## config.mk

```make
export PLATFORM = ihp-sg13g2
export DESIGN_NAME = shift_cmd_pipe
export DESIGN_NICKNAME = d
export VERILOG_FILES = /design/src/rtl/shift_cmd_pipe.sv
export SDC_FILE = /design/constraint.sdc
export NUM_CORES = 1
export LEC_CHECK = 0
export ABC_AREA = 1
export BUFFER_PORTS_ARGS = -buffer_cell sg13g2_buf_2
export CAP_MARGIN = 40
export CELL_PAD_IN_SITES_DETAIL_PLACEMENT = 0
export CELL_PAD_IN_SITES_GLOBAL_PLACEMENT = 2
export CORE_UTILIZATION = 34
export DETAILED_ROUTE_END_ITERATION = 6
export PLACE_DENSITY = 0.94
export SLEW_MARGIN = 20
export SYNTH_ARGS = -nofsm -noshare
export SYNTH_HDL_FRONTEND = slang
export SYNTH_SLANG_ARGS = --single-unit
export TNS_END_PERCENT = 10
```

## constraint.sdc

```tcl
create_clock -name clk_in -period 2.75 [get_ports clk_in]
set_input_delay 0.55 -clock clk_in [delete_from_list [all_inputs] [get_ports clk_in]]
set_output_delay 0.55 -clock clk_in [all_outputs]
set_load 0.005 [all_outputs]
```

## src/rtl/shift_cmd_pipe.sv

```systemverilog
// -----------------------------------------------------------------------------
// shift_cmd_pipe
//   Two-stage valid/ready wrapper around an external combinational barrel
//   shifter. Stage S1 holds the accepted command and drives the shifter
//   inputs. Stage S2 registers the shifter result for the consumer. The block
//   also keeps a 16-bit count of delivered results and a sticky overflow flag.
//
// Ports
//   clk_in         sole clock, rising edge
//   rst_in         synchronous active-high reset
//   cmd_valid_in   command offered
//   cmd_ready_out  command can be taken this cycle
//   x_in/s_in/op_in      command operand, shift amount, opcode
//   sh_x_out/sh_s_out/sh_op_out  registered shifter inputs (from S1)
//   sh_y_in/sh_zf_in/sh_vf_in    combinational shifter result
//   res_valid_out  result available
//   res_ready_in   consumer takes the result this cycle
//   y_out/zf_out/vf_out  registered result (from S2)
//   clr_in         synchronous clear of the statistics
//   op_count_out   number of results delivered, wraps at 16 bits
//   vf_sticky_out  set by any delivered result with overflow
// -----------------------------------------------------------------------------
module shift_cmd_pipe #(
  parameter int D_SIZE = 8
) (
  input  logic                       clk_in,
  input  logic                       rst_in,
  input  logic                       cmd_valid_in,
  output logic                       cmd_ready_out,
  input  logic [D_SIZE-1:0]          x_in,
  input  logic [$clog2(D_SIZE)-1:0]  s_in,
  input  logic [2:0]                 op_in,
  output logic [D_SIZE-1:0]          sh_x_out,
  output logic [$clog2(D_SIZE)-1:0]  sh_s_out,
  output logic [2:0]                 sh_op_out,
  input  logic [D_SIZE-1:0]          sh_y_in,
  input  logic                       sh_zf_in,
  input  logic                       sh_vf_in,
  output logic                       res_valid_out,
  input  logic                       res_ready_in,
  output logic [D_SIZE-1:0]          y_out,
  output logic                       zf_out,
  output logic                       vf_out,
  input  logic                       clr_in,
  output logic [15:0]                op_count_out,
  output logic                       vf_sticky_out
);

  localparam int S_W = $clog2(D_SIZE);

  // S1: accepted command
  logic              s1_v_q,  s1_v_d;
  logic [D_SIZE-1:0] s1_x_q,  s1_x_d;
  logic [S_W-1:0]    s1_s_q,  s1_s_d;
  logic [2:0]        s1_op_q, s1_op_d;

  // S2: registered shifter result
  logic              s2_v_q,  s2_v_d;
  logic [D_SIZE-1:0] s2_y_q,  s2_y_d;
  logic              s2_zf_q, s2_zf_d;
  logic              s2_vf_q, s2_vf_d;

  // Statistics
  logic [15:0]       cnt_q,    cnt_d;
  logic              sticky_q, sticky_d;

  logic s2_adv;
  logic accept;
  logic xfer;

  // S1 may move into S2 when S2 is empty or is being drained this cycle; a
  // new command fits whenever S1 is empty or S1 is moving on. This chains the
  // ready path combinationally so the pipe sustains one command per cycle.
  assign s2_adv        = s1_v_q & (~s2_v_q | res_ready_in);
  assign cmd_ready_out = ~s1_v_q | s2_adv;
  assign accept        = cmd_valid_in & cmd_ready_out;
  assign xfer          = s2_v_q & res_ready_in;

  // NOTE: every signal assigned here gets a default first, so no path through
  // the block leaves a value unassigned and no latch is inferred.
  always_comb begin
    s1_v_d   = s1_v_q;
    s1_x_d   = s1_x_q;
    s1_s_d   = s1_s_q;
    s1_op_d  = s1_op_q;
    s2_v_d   = s2_v_q;
    s2_y_d   = s2_y_q;
    s2_zf_d  = s2_zf_q;
    s2_vf_d  = s2_vf_q;
    cnt_d    = cnt_q;
    sticky_d = sticky_q;

    // S1 data only changes on accept, so the shifter inputs stay stable
    // while a stalled command waits.
    if (accept) begin
      s1_v_d  = 1'b1;
      s1_x_d  = x_in;
      s1_s_d  = s_in;
      s1_op_d = op_in;
    end else if (s2_adv) begin
      s1_v_d  = 1'b0;
    end

    if (s2_adv) begin
      s2_v_d  = 1'b1;
      s2_y_d  = sh_y_in;
      s2_zf_d = sh_zf_in;
      s2_vf_d = sh_vf_in;
    end else if (xfer) begin
      s2_v_d  = 1'b0;
    end

    // A transfer in the same cycle as a clear counts as the first event after
    // the clear, so it wins over the clear.
    if (xfer) begin
      cnt_d    = clr_in ? 16'd1 : cnt_q + 16'd1;
      sticky_d = clr_in ? s2_vf_q : (sticky_q | s2_vf_q);
    end else if (clr_in) begin
      cnt_d    = 16'd0;
      sticky_d = 1'b0;
    end
  end

  // NOTE: state registers use non-blocking assignments so every register
  // samples the pre-edge values, independent of statement order.
  always_ff @(posedge clk_in) begin
    if (rst_in) begin
      s1_v_q   <= 1'b0;
      s1_x_q   <= '0;
      s1_s_q   <= '0;
      s1_op_q  <= '0;
      s2_v_q   <= 1'b0;
      s2_y_q   <= '0;
      s2_zf_q  <= 1'b0;
      s2_vf_q  <= 1'b0;
      cnt_q    <= '0;
      sticky_q <= 1'b0;
    end else begin
      s1_v_q   <= s1_v_d;
      s1_x_q   <= s1_x_d;
      s1_s_q   <= s1_s_d;
      s1_op_q  <= s1_op_d;
      s2_v_q   <= s2_v_d;
      s2_y_q   <= s2_y_d;
      s2_zf_q  <= s2_zf_d;
      s2_vf_q  <= s2_vf_d;
      cnt_q    <= cnt_d;
      sticky_q <= sticky_d;
    end
  end

  assign sh_x_out      = s1_x_q;
  assign sh_s_out      = s1_s_q;
  assign sh_op_out     = s1_op_q;
  assign res_valid_out = s2_v_q;
  assign y_out         = s2_y_q;
  assign zf_out        = s2_zf_q;
  assign vf_out        = s2_vf_q;
  assign op_count_out  = cnt_q;
  assign vf_sticky_out = sticky_q;

endmodule

```

Yosys cells after proc, flatten, opt, wreduce, memory -nomap -nowiden
Index checks and enable logic that the tools add are counted.
Operators by class
  add/subtract/negate cells: 1
  multiplexer cells: 10
  bitwise logic cells: 8
  reduce and logical (&&, ||, !) cells: 3
Operators by type and width (number)
  $mux W16: 3
  $add A16 B1 Y16 const B: 1
  $mux W1: 7
  $reduce_bool A2 Y1: 3
  $and A1 B1 Y1: 3
  $or A1 B1 Y1: 3
  $not A1 Y1: 2
Storage, ports and cells
  register bits after elaboration: 43
  input bits: 29
  output and inout bits: 43
  word-level logic and storage cells: 32

Logic depth before layout (Yosys ltp)
Gate-level depths: netlist (run 1).
  depth in word-level cells: 6
  gate-level depth with buffers: 10
  mapped depth without buffers: 10

Least setup slack after synthesis (run 1)
OpenSTA, ideal clock, no wires.
  kind: input-to-reg
  start point: input port res_ready_in
  end point: register cnt_q[8], in the netlist op_count_out[8]
  setup time: 0.123 ns
  arrival time: 1.270 ns
  data required time: 2.627 ns
  slack: 1.358 ns
  stages: 10
  buffers on the path: 0
  cell sequence: nand2_2 > nor2_1 > nand2_1 > nor2b_2 > nand2_1 > inv_1 > nand2_2 > nor2_1 > xnor2_1 > nor2_1
Between the ends
  longest elaborated chain between the ends: 2
  elaborated cells between the ends (all ways): 3
  classes of those cells: mux: 1; bitwise: 1; reduce/logical: 1
Ends and longest elaborated chain
  start, declared: line 40  | input logic res_ready_in,
  $and A1 B1 Y1 *: line 77  | assign xfer = s2_v_q & res_ready_in;
  $mux W16 / $reduce_bool A2 Y1 (equally long branches)
  end signal, assigned: line 147  | cnt_q <= cnt_d;
  end, declared: line 64  | logic [15:0] cnt_q, cnt_d;
Mark *: on every way between the ends. The rest lies on a longest branch, timed or not.
A chain may end at the register's enable or synchronous reset.

Worst setup path in the final report (run 1)
  start point: input port res_ready_in
  end point: output port cmd_ready_out
Between the ends
  longest elaborated chain between the ends: 3
Ends and longest elaborated chain
  $or A1 B1 Y1: line 74  | assign s2_adv = s1_v_q & (~s2_v_q | res_ready_in);
  $and A1 B1 Y1: line 74
  $or A1 B1 Y1: line 75  | assign cmd_ready_out = ~s1_v_q | s2_adv;
  end, declared: line 29  | output logic cmd_ready_out,
No other way between the ends.

==> results of run 1 <==
==> critical path: stages <==
cell and delay (ns):
buf_2 0.07, inv_1 0.04, nand3_1 0.16, buf_2 0.13
==> metal layers <==
layer	part of all wire, %	routed length (microns)	GRT usage, %
Metal4	0.77	51	0
Metal2	52	3460	12.1
Metal5	0.075	5	0
Metal3	47	3130	8.74
==> state kept, by name (all words and copies together) (netlist names), 3 cells and up <==
register and flops:
y_out 8, sh_x_out 8, sh_s_out 3, op_count_out 16, sh_op_out 3
==> synth_stat cells, drive strengths merged <==
cell    number  area share [%]
a21o         1            0.36
inv         34             5.3
nand2b       2            0.68
nand3b       1            0.36
a21oi       28             7.3
xnor2        1            0.42
o21ai       28             7.3
nand2       16             4.1
tiehi        1            0.21
nor2b        6             2.0
dfrbpq      43              61
a221oi       1            0.42
buf          8             1.7
nor3        11             3.1
xor2         1            0.42
nor2        20             4.3
a22oi        2            0.62
nand3        4             1.0
==> worst max-delay path by stage <==
stage / from / end / slack [ns]
final: res_ready_in / cmd_ready_out / 1.25
after CTS: res_ready_in / cmd_ready_out / 1.25
after global placement: res_ready_in / op_count_out[8] / 1.20
after global routing: res_ready_in / cmd_ready_out / 1.21
after floorplan: res_ready_in / op_count_out[8] / 1.36
after detailed placement: res_ready_in / op_count_out[8] / 1.17
==> power breakdown <==
group | internal [mW] | switching, mW
clock | 0.126 | 0.143
sequential | 0.873 | 0.00811
combinational | 0.0341 | 0.0429
total | 1.03 | 0.194
==> cell families (layout without fill, tap and decap cells) <==
group                  Yosys count  in the layout  share of synthesized area, %
AO/OA/AOI/OAI                   60             60                          16.0
AND/OR/NAND/NOR                 60             60                          15.5
flip-flops                      43             43                          60.5
buffers and inverters           42            129                          6.98
XOR/XNOR                         2              2                         0.834
other                            1             43                         0.208
==> through the flow <==
stage | instances | cell area [sq um] | hold slack [ns]
finish | 337 | 4600 | 0.288
global route | 337 | 4600 | 0.301
CTS | 337 | 4600 | 0.293
detailed placement | 323 | 4450 | 0.279
global placement | 323 | 4450 | 0.275
floorplan | 250 | 3790 | 0.273
==> layout make-up <==
cell class	instances	area (sq um)
clock inverter	5	27.2
clock buffer	9	131
fill	625	5300
inverter	34	185
multi-input combinational	122	1120
timing repair buffer	81	717
tie	43	312
sequential	43	2110
==> results by group, run 1 <==
Drt
  – Drt pass-1 iters: 4
  – Vias/cell: approximately 4.7
  – Via count: approximately 1,600
  – ANT nets after route: 0
  – DR WL/cell: 19.7 microns
  – First-iteration detailed-routing DRC count: 56
  – Final WL: 6640 microns
  – DRC violations left: 0

Timing
  – Final Hold Fails: 0
  – Crit share post-route: 54.5%
  – Max Freq: between 600 and 700 MHz
  – Slew margin rel.: ~91%
  – Max-fanout violation count: 0
  – Final worst setup slack: 1.25 ns
  – Worst-margin pin slew: 0.230 ns
  – Post-Route Setup TNS: 0 ns
  – Fin. max-slew vios: 0
  – RSZ-0062 raised after global routing: false
  – Worst Skew: 0.00202 ns
  – Min Tclk post-route: 1.50 ns
  – Setup violators final: 0

Hold path
  – Worst Hold End: y_out[7]
  – Hold-critical path depth: 2
  – Hold Crit Start: y_out[7]
  – Hold Path Class: register to register

Die
  – TAP cells: 0
  – Row count: 26
  – Die Area: about 19,000 sq um
  – Die Span Y: 136 microns
  – Core ar.: 9910 sq um
  – Initial Util: a little over a third
  – Ports: 72
  – Horiz. Die Dim: 136 microns

Synth
  – Seq cells post-synth: 43
  – Synthesized area: 3480 sq um
  – Synth Warn #: 1
  – Avg Cell Area, Syn: 16.7 sq um
  – Share of the yosys chip area belonging to registers: 60.5%
  – Cell count after synthesis: 208
  – Post-synthesis cell type count: 23

Global routing
  – Largest net degree at the start of global routing: 9
  – Wire length of the first global-routing pass: 10,200 microns
  – Initial antenna violation count: 0
  – GRT Total Usage: 5.11%
  – Vias in the first global route: 1,669
  – Congestion Overflow GR: 0

Power and ir drop
  – PnR Total Power: 1.23 mW
  – Maximum VDD drop: 1810 uV
  – Pleak: between 300 and 400 nW
  – Pwr Density: 267 nW/um^2

Critical path
  – CP required: 2.20 ns
  – CP arrival: 0.95 ns
  – CP Max Fanout: 3
  – R2r startpoint: op_count_out[7]
  – Startpoint Class: input port
  – Worst reg2reg path endpoint: op_count_out[15]
  – Worst reg-to-reg setup slack: approximately 1.5 ns
  – Worst Reg-to-Reg Cells: 9
  – Setup crit end kind: output port
  – CP Class: input port to output port

Flow run
  – Max Cap Violations: 0

Finish
  – Final net count: 363
  – Final core utilization: 46.5%
  – Commonest non-fill, non-tap cell in the layout: buf_2
  – Most frequent cells in the layout: buf_2 (71), dfrbpq_1 (43), tiehi (43)
  – # diodes: 0
  – Layout cell share with drive strength beyond 1: 27.9%
  – Synth-to-layout area growth: 32.2%

Placement
  – DP Worst Slack: 1.17 ns
  – Placer Congestion: 0.529
  – Hpwl dp: 5390 microns
  – IO Port Bufs: 71

Clock network
  – Worst-path clk slew: roughly 0.04 ns
  – CTS max path bufs: 2
  – CTS Buf Count: 9
  – Root Driver: buf_4
  – Post-cts sizing count: 0
  – Post-CTS Repair Setup Buffers: 0
  – Clock latency on the worst-skew pair: roughly 0.23 ns
  – # hold bufs at CTS: 0
  – H-tree depth: 3
  – CTS sink cnt: between 40 and 50
  – CTS tree: built

Outcome
  – Run status: finished clean
(Power assumes the default switching activity.)
==> run 2: changes to the inputs <==
--- a/config.mk
+++ b/config.mk
@@ -10,9 +10,9 @@
 export CAP_MARGIN = 40
 export CELL_PAD_IN_SITES_DETAIL_PLACEMENT = 0
 export CELL_PAD_IN_SITES_GLOBAL_PLACEMENT = 2
-export CORE_UTILIZATION = 34
+export CORE_UTILIZATION = 32
 export DETAILED_ROUTE_END_ITERATION = 6
-export PLACE_DENSITY = 0.94
+export PLACE_DENSITY = 0.89
 export SLEW_MARGIN = 20
 export SYNTH_ARGS = -nofsm -noshare
 export SYNTH_HDL_FRONTEND = slang
==> constraint.sdc (replaced) <==
create_clock -name clk_in -period 1.4 [get_ports clk_in]
set_input_delay 0.28 -clock clk_in [delete_from_list [all_inputs] [get_ports clk_in]]
set_output_delay 0.28 -clock clk_in [all_outputs]
set_load 0.005 [all_outputs]
==> results by group, run 2 (synthesis results as in run 1) <==
Critical path
  – Crit-path cells: nand2_2 -> inv_1 -> nand3_1 -> nor3_2 -> nand3_1 -> nor2b_2 -> nand2_2 -> nand2b_2 -> nor2b_2
  – Critical path's slowest cell: dfrbpq_1
  – Startpoint Class: register
  – Worst path top cell family by delay: simple AND/OR/NAND/NOR gates
  – Worst Setup SP: op_count_out[0]
  – CP arrival: 1.31 ns
  – Crit path to: op_count_out[15]
  – Worst Reg-to-Reg Cells: 9
  – CP Max Fanout: 5
  – Worst reg-to-reg setup slack: 0.20 ns
  – Worst reg2reg path endpoint: op_count_out[15]
  – Setup crit end kind: register
  – R2r startpoint: op_count_out[0]
  – CP required: 1.51 ns
  – Slowest stage delay, CP: 0.24 ns
  – CP Class: register to register
  – Worst path depth: 9
  – Buf/Inv on CP: 1

Drt
  – Vias/cell: 4.71
  – WL Metal4: about 16 microns
  – First-iteration detailed-routing DRC count: slightly below 100
  – WL Metal2: 3320 microns
  – Drt pass-1 iters: 3
  – Wire length on Metal3: roughly 3500 microns
  – DRC violations left: 0
  – DR WL/cell: 19.9 microns
  – Final WL: between 6000 and 7000 microns
  – ANT nets after route: 0
  – Via count: 1,624

Die
  – TAP cells: 0
  – Core ar.: 10,600 sq um
  – Ports: 72
  – Initial Util: between 30% and 40%
  – Die Span Y: about 140 microns
  – Die Area: 19,400 sq um
  – Horiz. Die Dim: 139 microns
  – Row count: 27

Clock network
  – Post-cts sizing count: 0
  – Clock latency on the worst-skew pair: about 0.23 ns
  – # hold bufs at CTS: 0
  – CTS sink cnt: 43
  – Root Driver: buf_4
  – H-tree depth: 3
  – CTS Buf Count: 9
  – CTS max path bufs: 2
  – CTS tree: built
  – Worst-path clk slew: 0.04 ns
  – Post-CTS Repair Setup Buffers: 0

Global routing
  – GRT Total Usage: 5.09%
  – Congestion Overflow GR: 0
  – Vias in the first global route: 1,763
  – Wire length of the first global-routing pass: 10,800 microns
  – Initial antenna violation count: 0
  – Largest net degree at the start of global routing: 9

Timing
  – Slew margin rel.: 89.6%
  – Worst-margin pin slew: 0.261 ns
  – RSZ-0062 raised after global routing: false
  – Post-Route Setup TNS: 0 ns
  – Crit share post-route: 85.7%
  – Worst Skew: 0.00459 ns
  – Setup violators final: 0
  – Min Tclk post-route: around 1.2 ns
  – Final Hold Fails: 0
  – Max-fanout violation count: 0
  – Fin. max-slew vios: 0
  – Max Freq: around 830 MHz

Power and ir drop
  – PnR Total Power: 2.41 mW
  – Pwr Density: approximately 520 nW/um^2
  – Pleak: 386 nW
  – Maximum VDD drop: 2400 uV

Flow run
  – Max Cap Violations: 0

Placement
  – IO Port Bufs: 71
  – Placed Area: between 4000 and 5000 sq um
  – Placer Congestion: 0.547
  – Hpwl dp: 5640 microns

Finish
  – Max reg flops: 16
  – Final core utilization: 44.1%
  – Most frequent cells in the layout: buf_2 (71), dfrbpq_1 (43), tiehi (43)
  – Final net count: 371
  – Commonest non-fill, non-tap cell in the layout: buf_2
  – Synth-to-layout area growth: 33.9%
  – Final instance area: 4660 sq um
  – # diodes: 0
  – Layout cell share with drive strength beyond 1: 27.2%

Hold path
  – Hold Path Class: input port to register
  – Hold-critical path depth: 2

Outcome
  – Run status: finished clean
[run 2: area by class of cell]
| type | instances | area [sq um] |
|---|---|---|
| Inverter | 34 | 185 |
| Multi-Input combinational cell | 122 | 1120 |
| Tie cell | 43 | 312 |
| Timing Repair Buffer | 89 | 775 |
| Clock buffer | 9 | 131 |
| Sequential cell | 43 | 2110 |
| Clock inverter | 5 | 27.2 |
| Fill cell | 671 | 5920 |
[run 2: metal layers]
metal   GRT usage (%)  part of all wire, %  vias up
Metal1              -                    -      939
Metal2           11.3                   48      681
Metal3           9.27                   51        4
Metal4              0                 0.23        0
Metal5              0                    0        -
[run 2: how the worst min path moves through the flow]
stage / from / to / slack, ns
3_3_place_gp: sh_s_out[0] / sh_s_out[0] / 0.27
5_1_grt: rst_in / s1_v_q / 0.18
3_5_place_dp: zf_out / zf_out / 0.28
6_report: rst_in / s1_v_q / 0.20
4_1_cts: rst_in / s1_v_q / 0.19
2_1_floorplan: y_out[0] / y_out[0] / 0.27
[run 2: per-stage QoR]
step | hold WS, ns | setup WS (ns) | std cells
6_report | 0.199 | 0.200 | 345
5_1_grt | 0.176 | 0.0677 | 345
4_1_cts | 0.190 | 0.195 | 345
3_5_place_dp | 0.280 | 0.146 | 331
3_3_place_gp | 0.275 | 0.174 | 331
2_1_floorplan | 0.273 | 0.278 | 250
[run 2: report_power, final]
group	switching [mW]	total [mW]	internal [mW]
sequential	0.0168	1.73	1.72
combinational	0.0863	0.155	0.0687
clock	0.279	0.527	0.247
total	0.382	2.41	2.03
==> run 3: changes to the inputs <==
--- a/config.mk
+++ b/config.mk
@@ -6,7 +6,7 @@
 export NUM_CORES = 1
 export LEC_CHECK = 0
 export ABC_AREA = 1
-export BUFFER_PORTS_ARGS = -buffer_cell sg13g2_buf_2
+export BUFFER_PORTS_ARGS = -buffer_cell sg13g2_buf_4
 export CAP_MARGIN = 40
 export CELL_PAD_IN_SITES_DETAIL_PLACEMENT = 0
 export CELL_PAD_IN_SITES_GLOBAL_PLACEMENT = 2
==> results by group, run 3 (synthesis results as in run 1) <==
Critical path
  – Startpoint Class: register
  – Slowest stage delay, CP: 0.22 ns
  – R2r startpoint: op_count_out[6]
  – Worst reg-to-reg setup slack: 0.20 ns
  – Buf/Inv on CP: 0
  – CP arrival: 1.31 ns
  – Critical path's slowest cell: dfrbpq_1
  – CP required: 1.51 ns
  – CP dominant cell by count: nor2b_2
  – Setup crit end kind: register
  – Crit-path cells: nand2_2 -> nor2b_2 -> nand3_1 -> nor3_2 -> nand3_1 -> nor2b_2 -> nand2_2 -> nand2b_2 -> nor2b_2
  – CP Class: register to register
  – Worst path top cell family by delay: simple AND/OR/NAND/NOR gates
  – Worst Reg-to-Reg Cells: 9
  – Worst reg2reg path endpoint: op_count_out[15]
  – CP Max Fanout: 4

Global routing
  – Initial antenna violation count: 0
  – Largest net degree at the start of global routing: 9
  – Congestion Overflow GR: 0
  – Wire length of the first global-routing pass: 10,800 microns
  – GRT Total Usage: under 10%
  – Vias in the first global route: between 1,500 and 2,000

Clock network
  – Clock latency on the worst-skew pair: 0.22 ns
  – CTS Buf Count: 9
  – Root Driver: buf_4
  – # hold bufs at CTS: 0
  – CTS sink cnt: 43
  – CTS max path bufs: 2
  – CTS tree: built
  – Post-cts sizing count: 0
  – Post-CTS Repair Setup Buffers: 0
  – Worst-path clk slew: roughly 0.040 ns
  – H-tree depth: 3

Die
  – Horiz. Die Dim: 139 microns
  – Ports: 72
  – TAP cells: 0
  – Die Area: 19,400 sq um
  – Die Span Y: ~140 microns
  – Initial Util: 32.9%
  – Core ar.: 10,600 sq um
  – Row count: 27

Finish
  – Layout cell share with drive strength beyond 1: 27.2%
  – Fin cells: 346
  – Synth-to-layout area growth: 45.2%
  – # diodes: 0
  – Commonest non-fill, non-tap cell in the layout: buf_4
  – Final core utilization: between 40% and 50%
  – Final net count: about 370
  – Most frequent cells in the layout: buf_4 (80), dfrbpq_1 (43), tiehi (43)
  – Max reg flops: 16
  – Final instance area: 5050 sq um

Placement
  – Placed Area: between 4000 and 5000 sq um
  – IO Port Bufs: 71
  – Hpwl dp: about 5800 microns
  – Placed Instances: 332
  – Placer Congestion: 0.550

Timing
  – Worst-margin pin slew: ~0.28 ns
  – Max Freq: about 830 MHz
  – RSZ-0062 raised after global routing: false
  – Post-Route Setup TNS: 0 ns
  – Min Tclk post-route: 1.20 ns
  – Crit share post-route: 85.8%
  – Slew margin rel.: 89.0%
  – Max-fanout violation count: 0
  – Setup violators final: 0
  – Worst Skew: 0.00505 ns
  – Fin. max-slew vios: 0
  – Final Hold Fails: 0
  – Hold WS: 0.200 ns

Drt
  – Via count: 1,630
  – Drt pass-1 iters: 4
  – Vias/cell: between 4 and 5
  – ANT nets after route: 0
  – DR WL/cell: between 15 and 20 microns
  – DRC violations left: 0
  – Final WL: 6830 microns
  – First-iteration detailed-routing DRC count: 60

Hold path
  – Hold-critical path depth: 2
  – Hold Path Class: input port to register
  – Worst Hold End: s1_v_q
  – Hold Crit Start: rst_in

Power and ir drop
  – Maximum VDD drop: 4300 uV
  – Pleak: ~370 nW
  – Pwr Density: a little under 500 nW/um^2

Flow run
  – Max Cap Violations: 0

Outcome
  – Run status: finished clean
[run 3: final cells by class]
class                           instances  area, sq um
Fill cell                             658         5530
Sequential cell                        43         2110
Timing Repair Buffer                   90         1170
Multi-Input combinational cell        122         1120
Tie cell                               43          312
Inverter                               34          185
Clock buffer                            9          131
Clock inverter                          5         27.2
[run 3: layer usage]
metal	up-vias	GRT usage [%]	routed length [microns]
Metal4	0	0	35
Metal5	-	0	0
Metal2	684	11.4	3290
Metal1	939	-	-
Metal3	7	9.18	3500
[run 3: worst max-delay path by stage]
stage                    start                to  slack [ns]  cells past startpoint
2_1_floorplan     res_ready_in   op_count_out[8]        0.28                     10
3_3_place_gp      res_ready_in   op_count_out[8]        0.17                     11
3_5_place_dp      res_ready_in   op_count_out[8]        0.12                     11
4_1_cts        op_count_out[6]  op_count_out[15]        0.17                      9
5_1_grt        op_count_out[6]  op_count_out[15]        0.03                      9
6_report       op_count_out[6]  op_count_out[15]        0.20                      9
[run 3: per-stage QoR]
stage	setup WS (ns)	power, mW
after floorplan	0.278	1.82
after global placement	0.169	1.95
after detailed placement	0.121	1.95
after CTS	0.174	2.48
after global routing	0.0303	2.55
final	0.199	2.45
[run 3: where the power goes]
group / switching, mW / internal, mW
combinational: 0.0864 / 0.107
clock: 0.274 / 0.247
sequential: 0.0185 / 1.72
total: 0.379 / 2.07
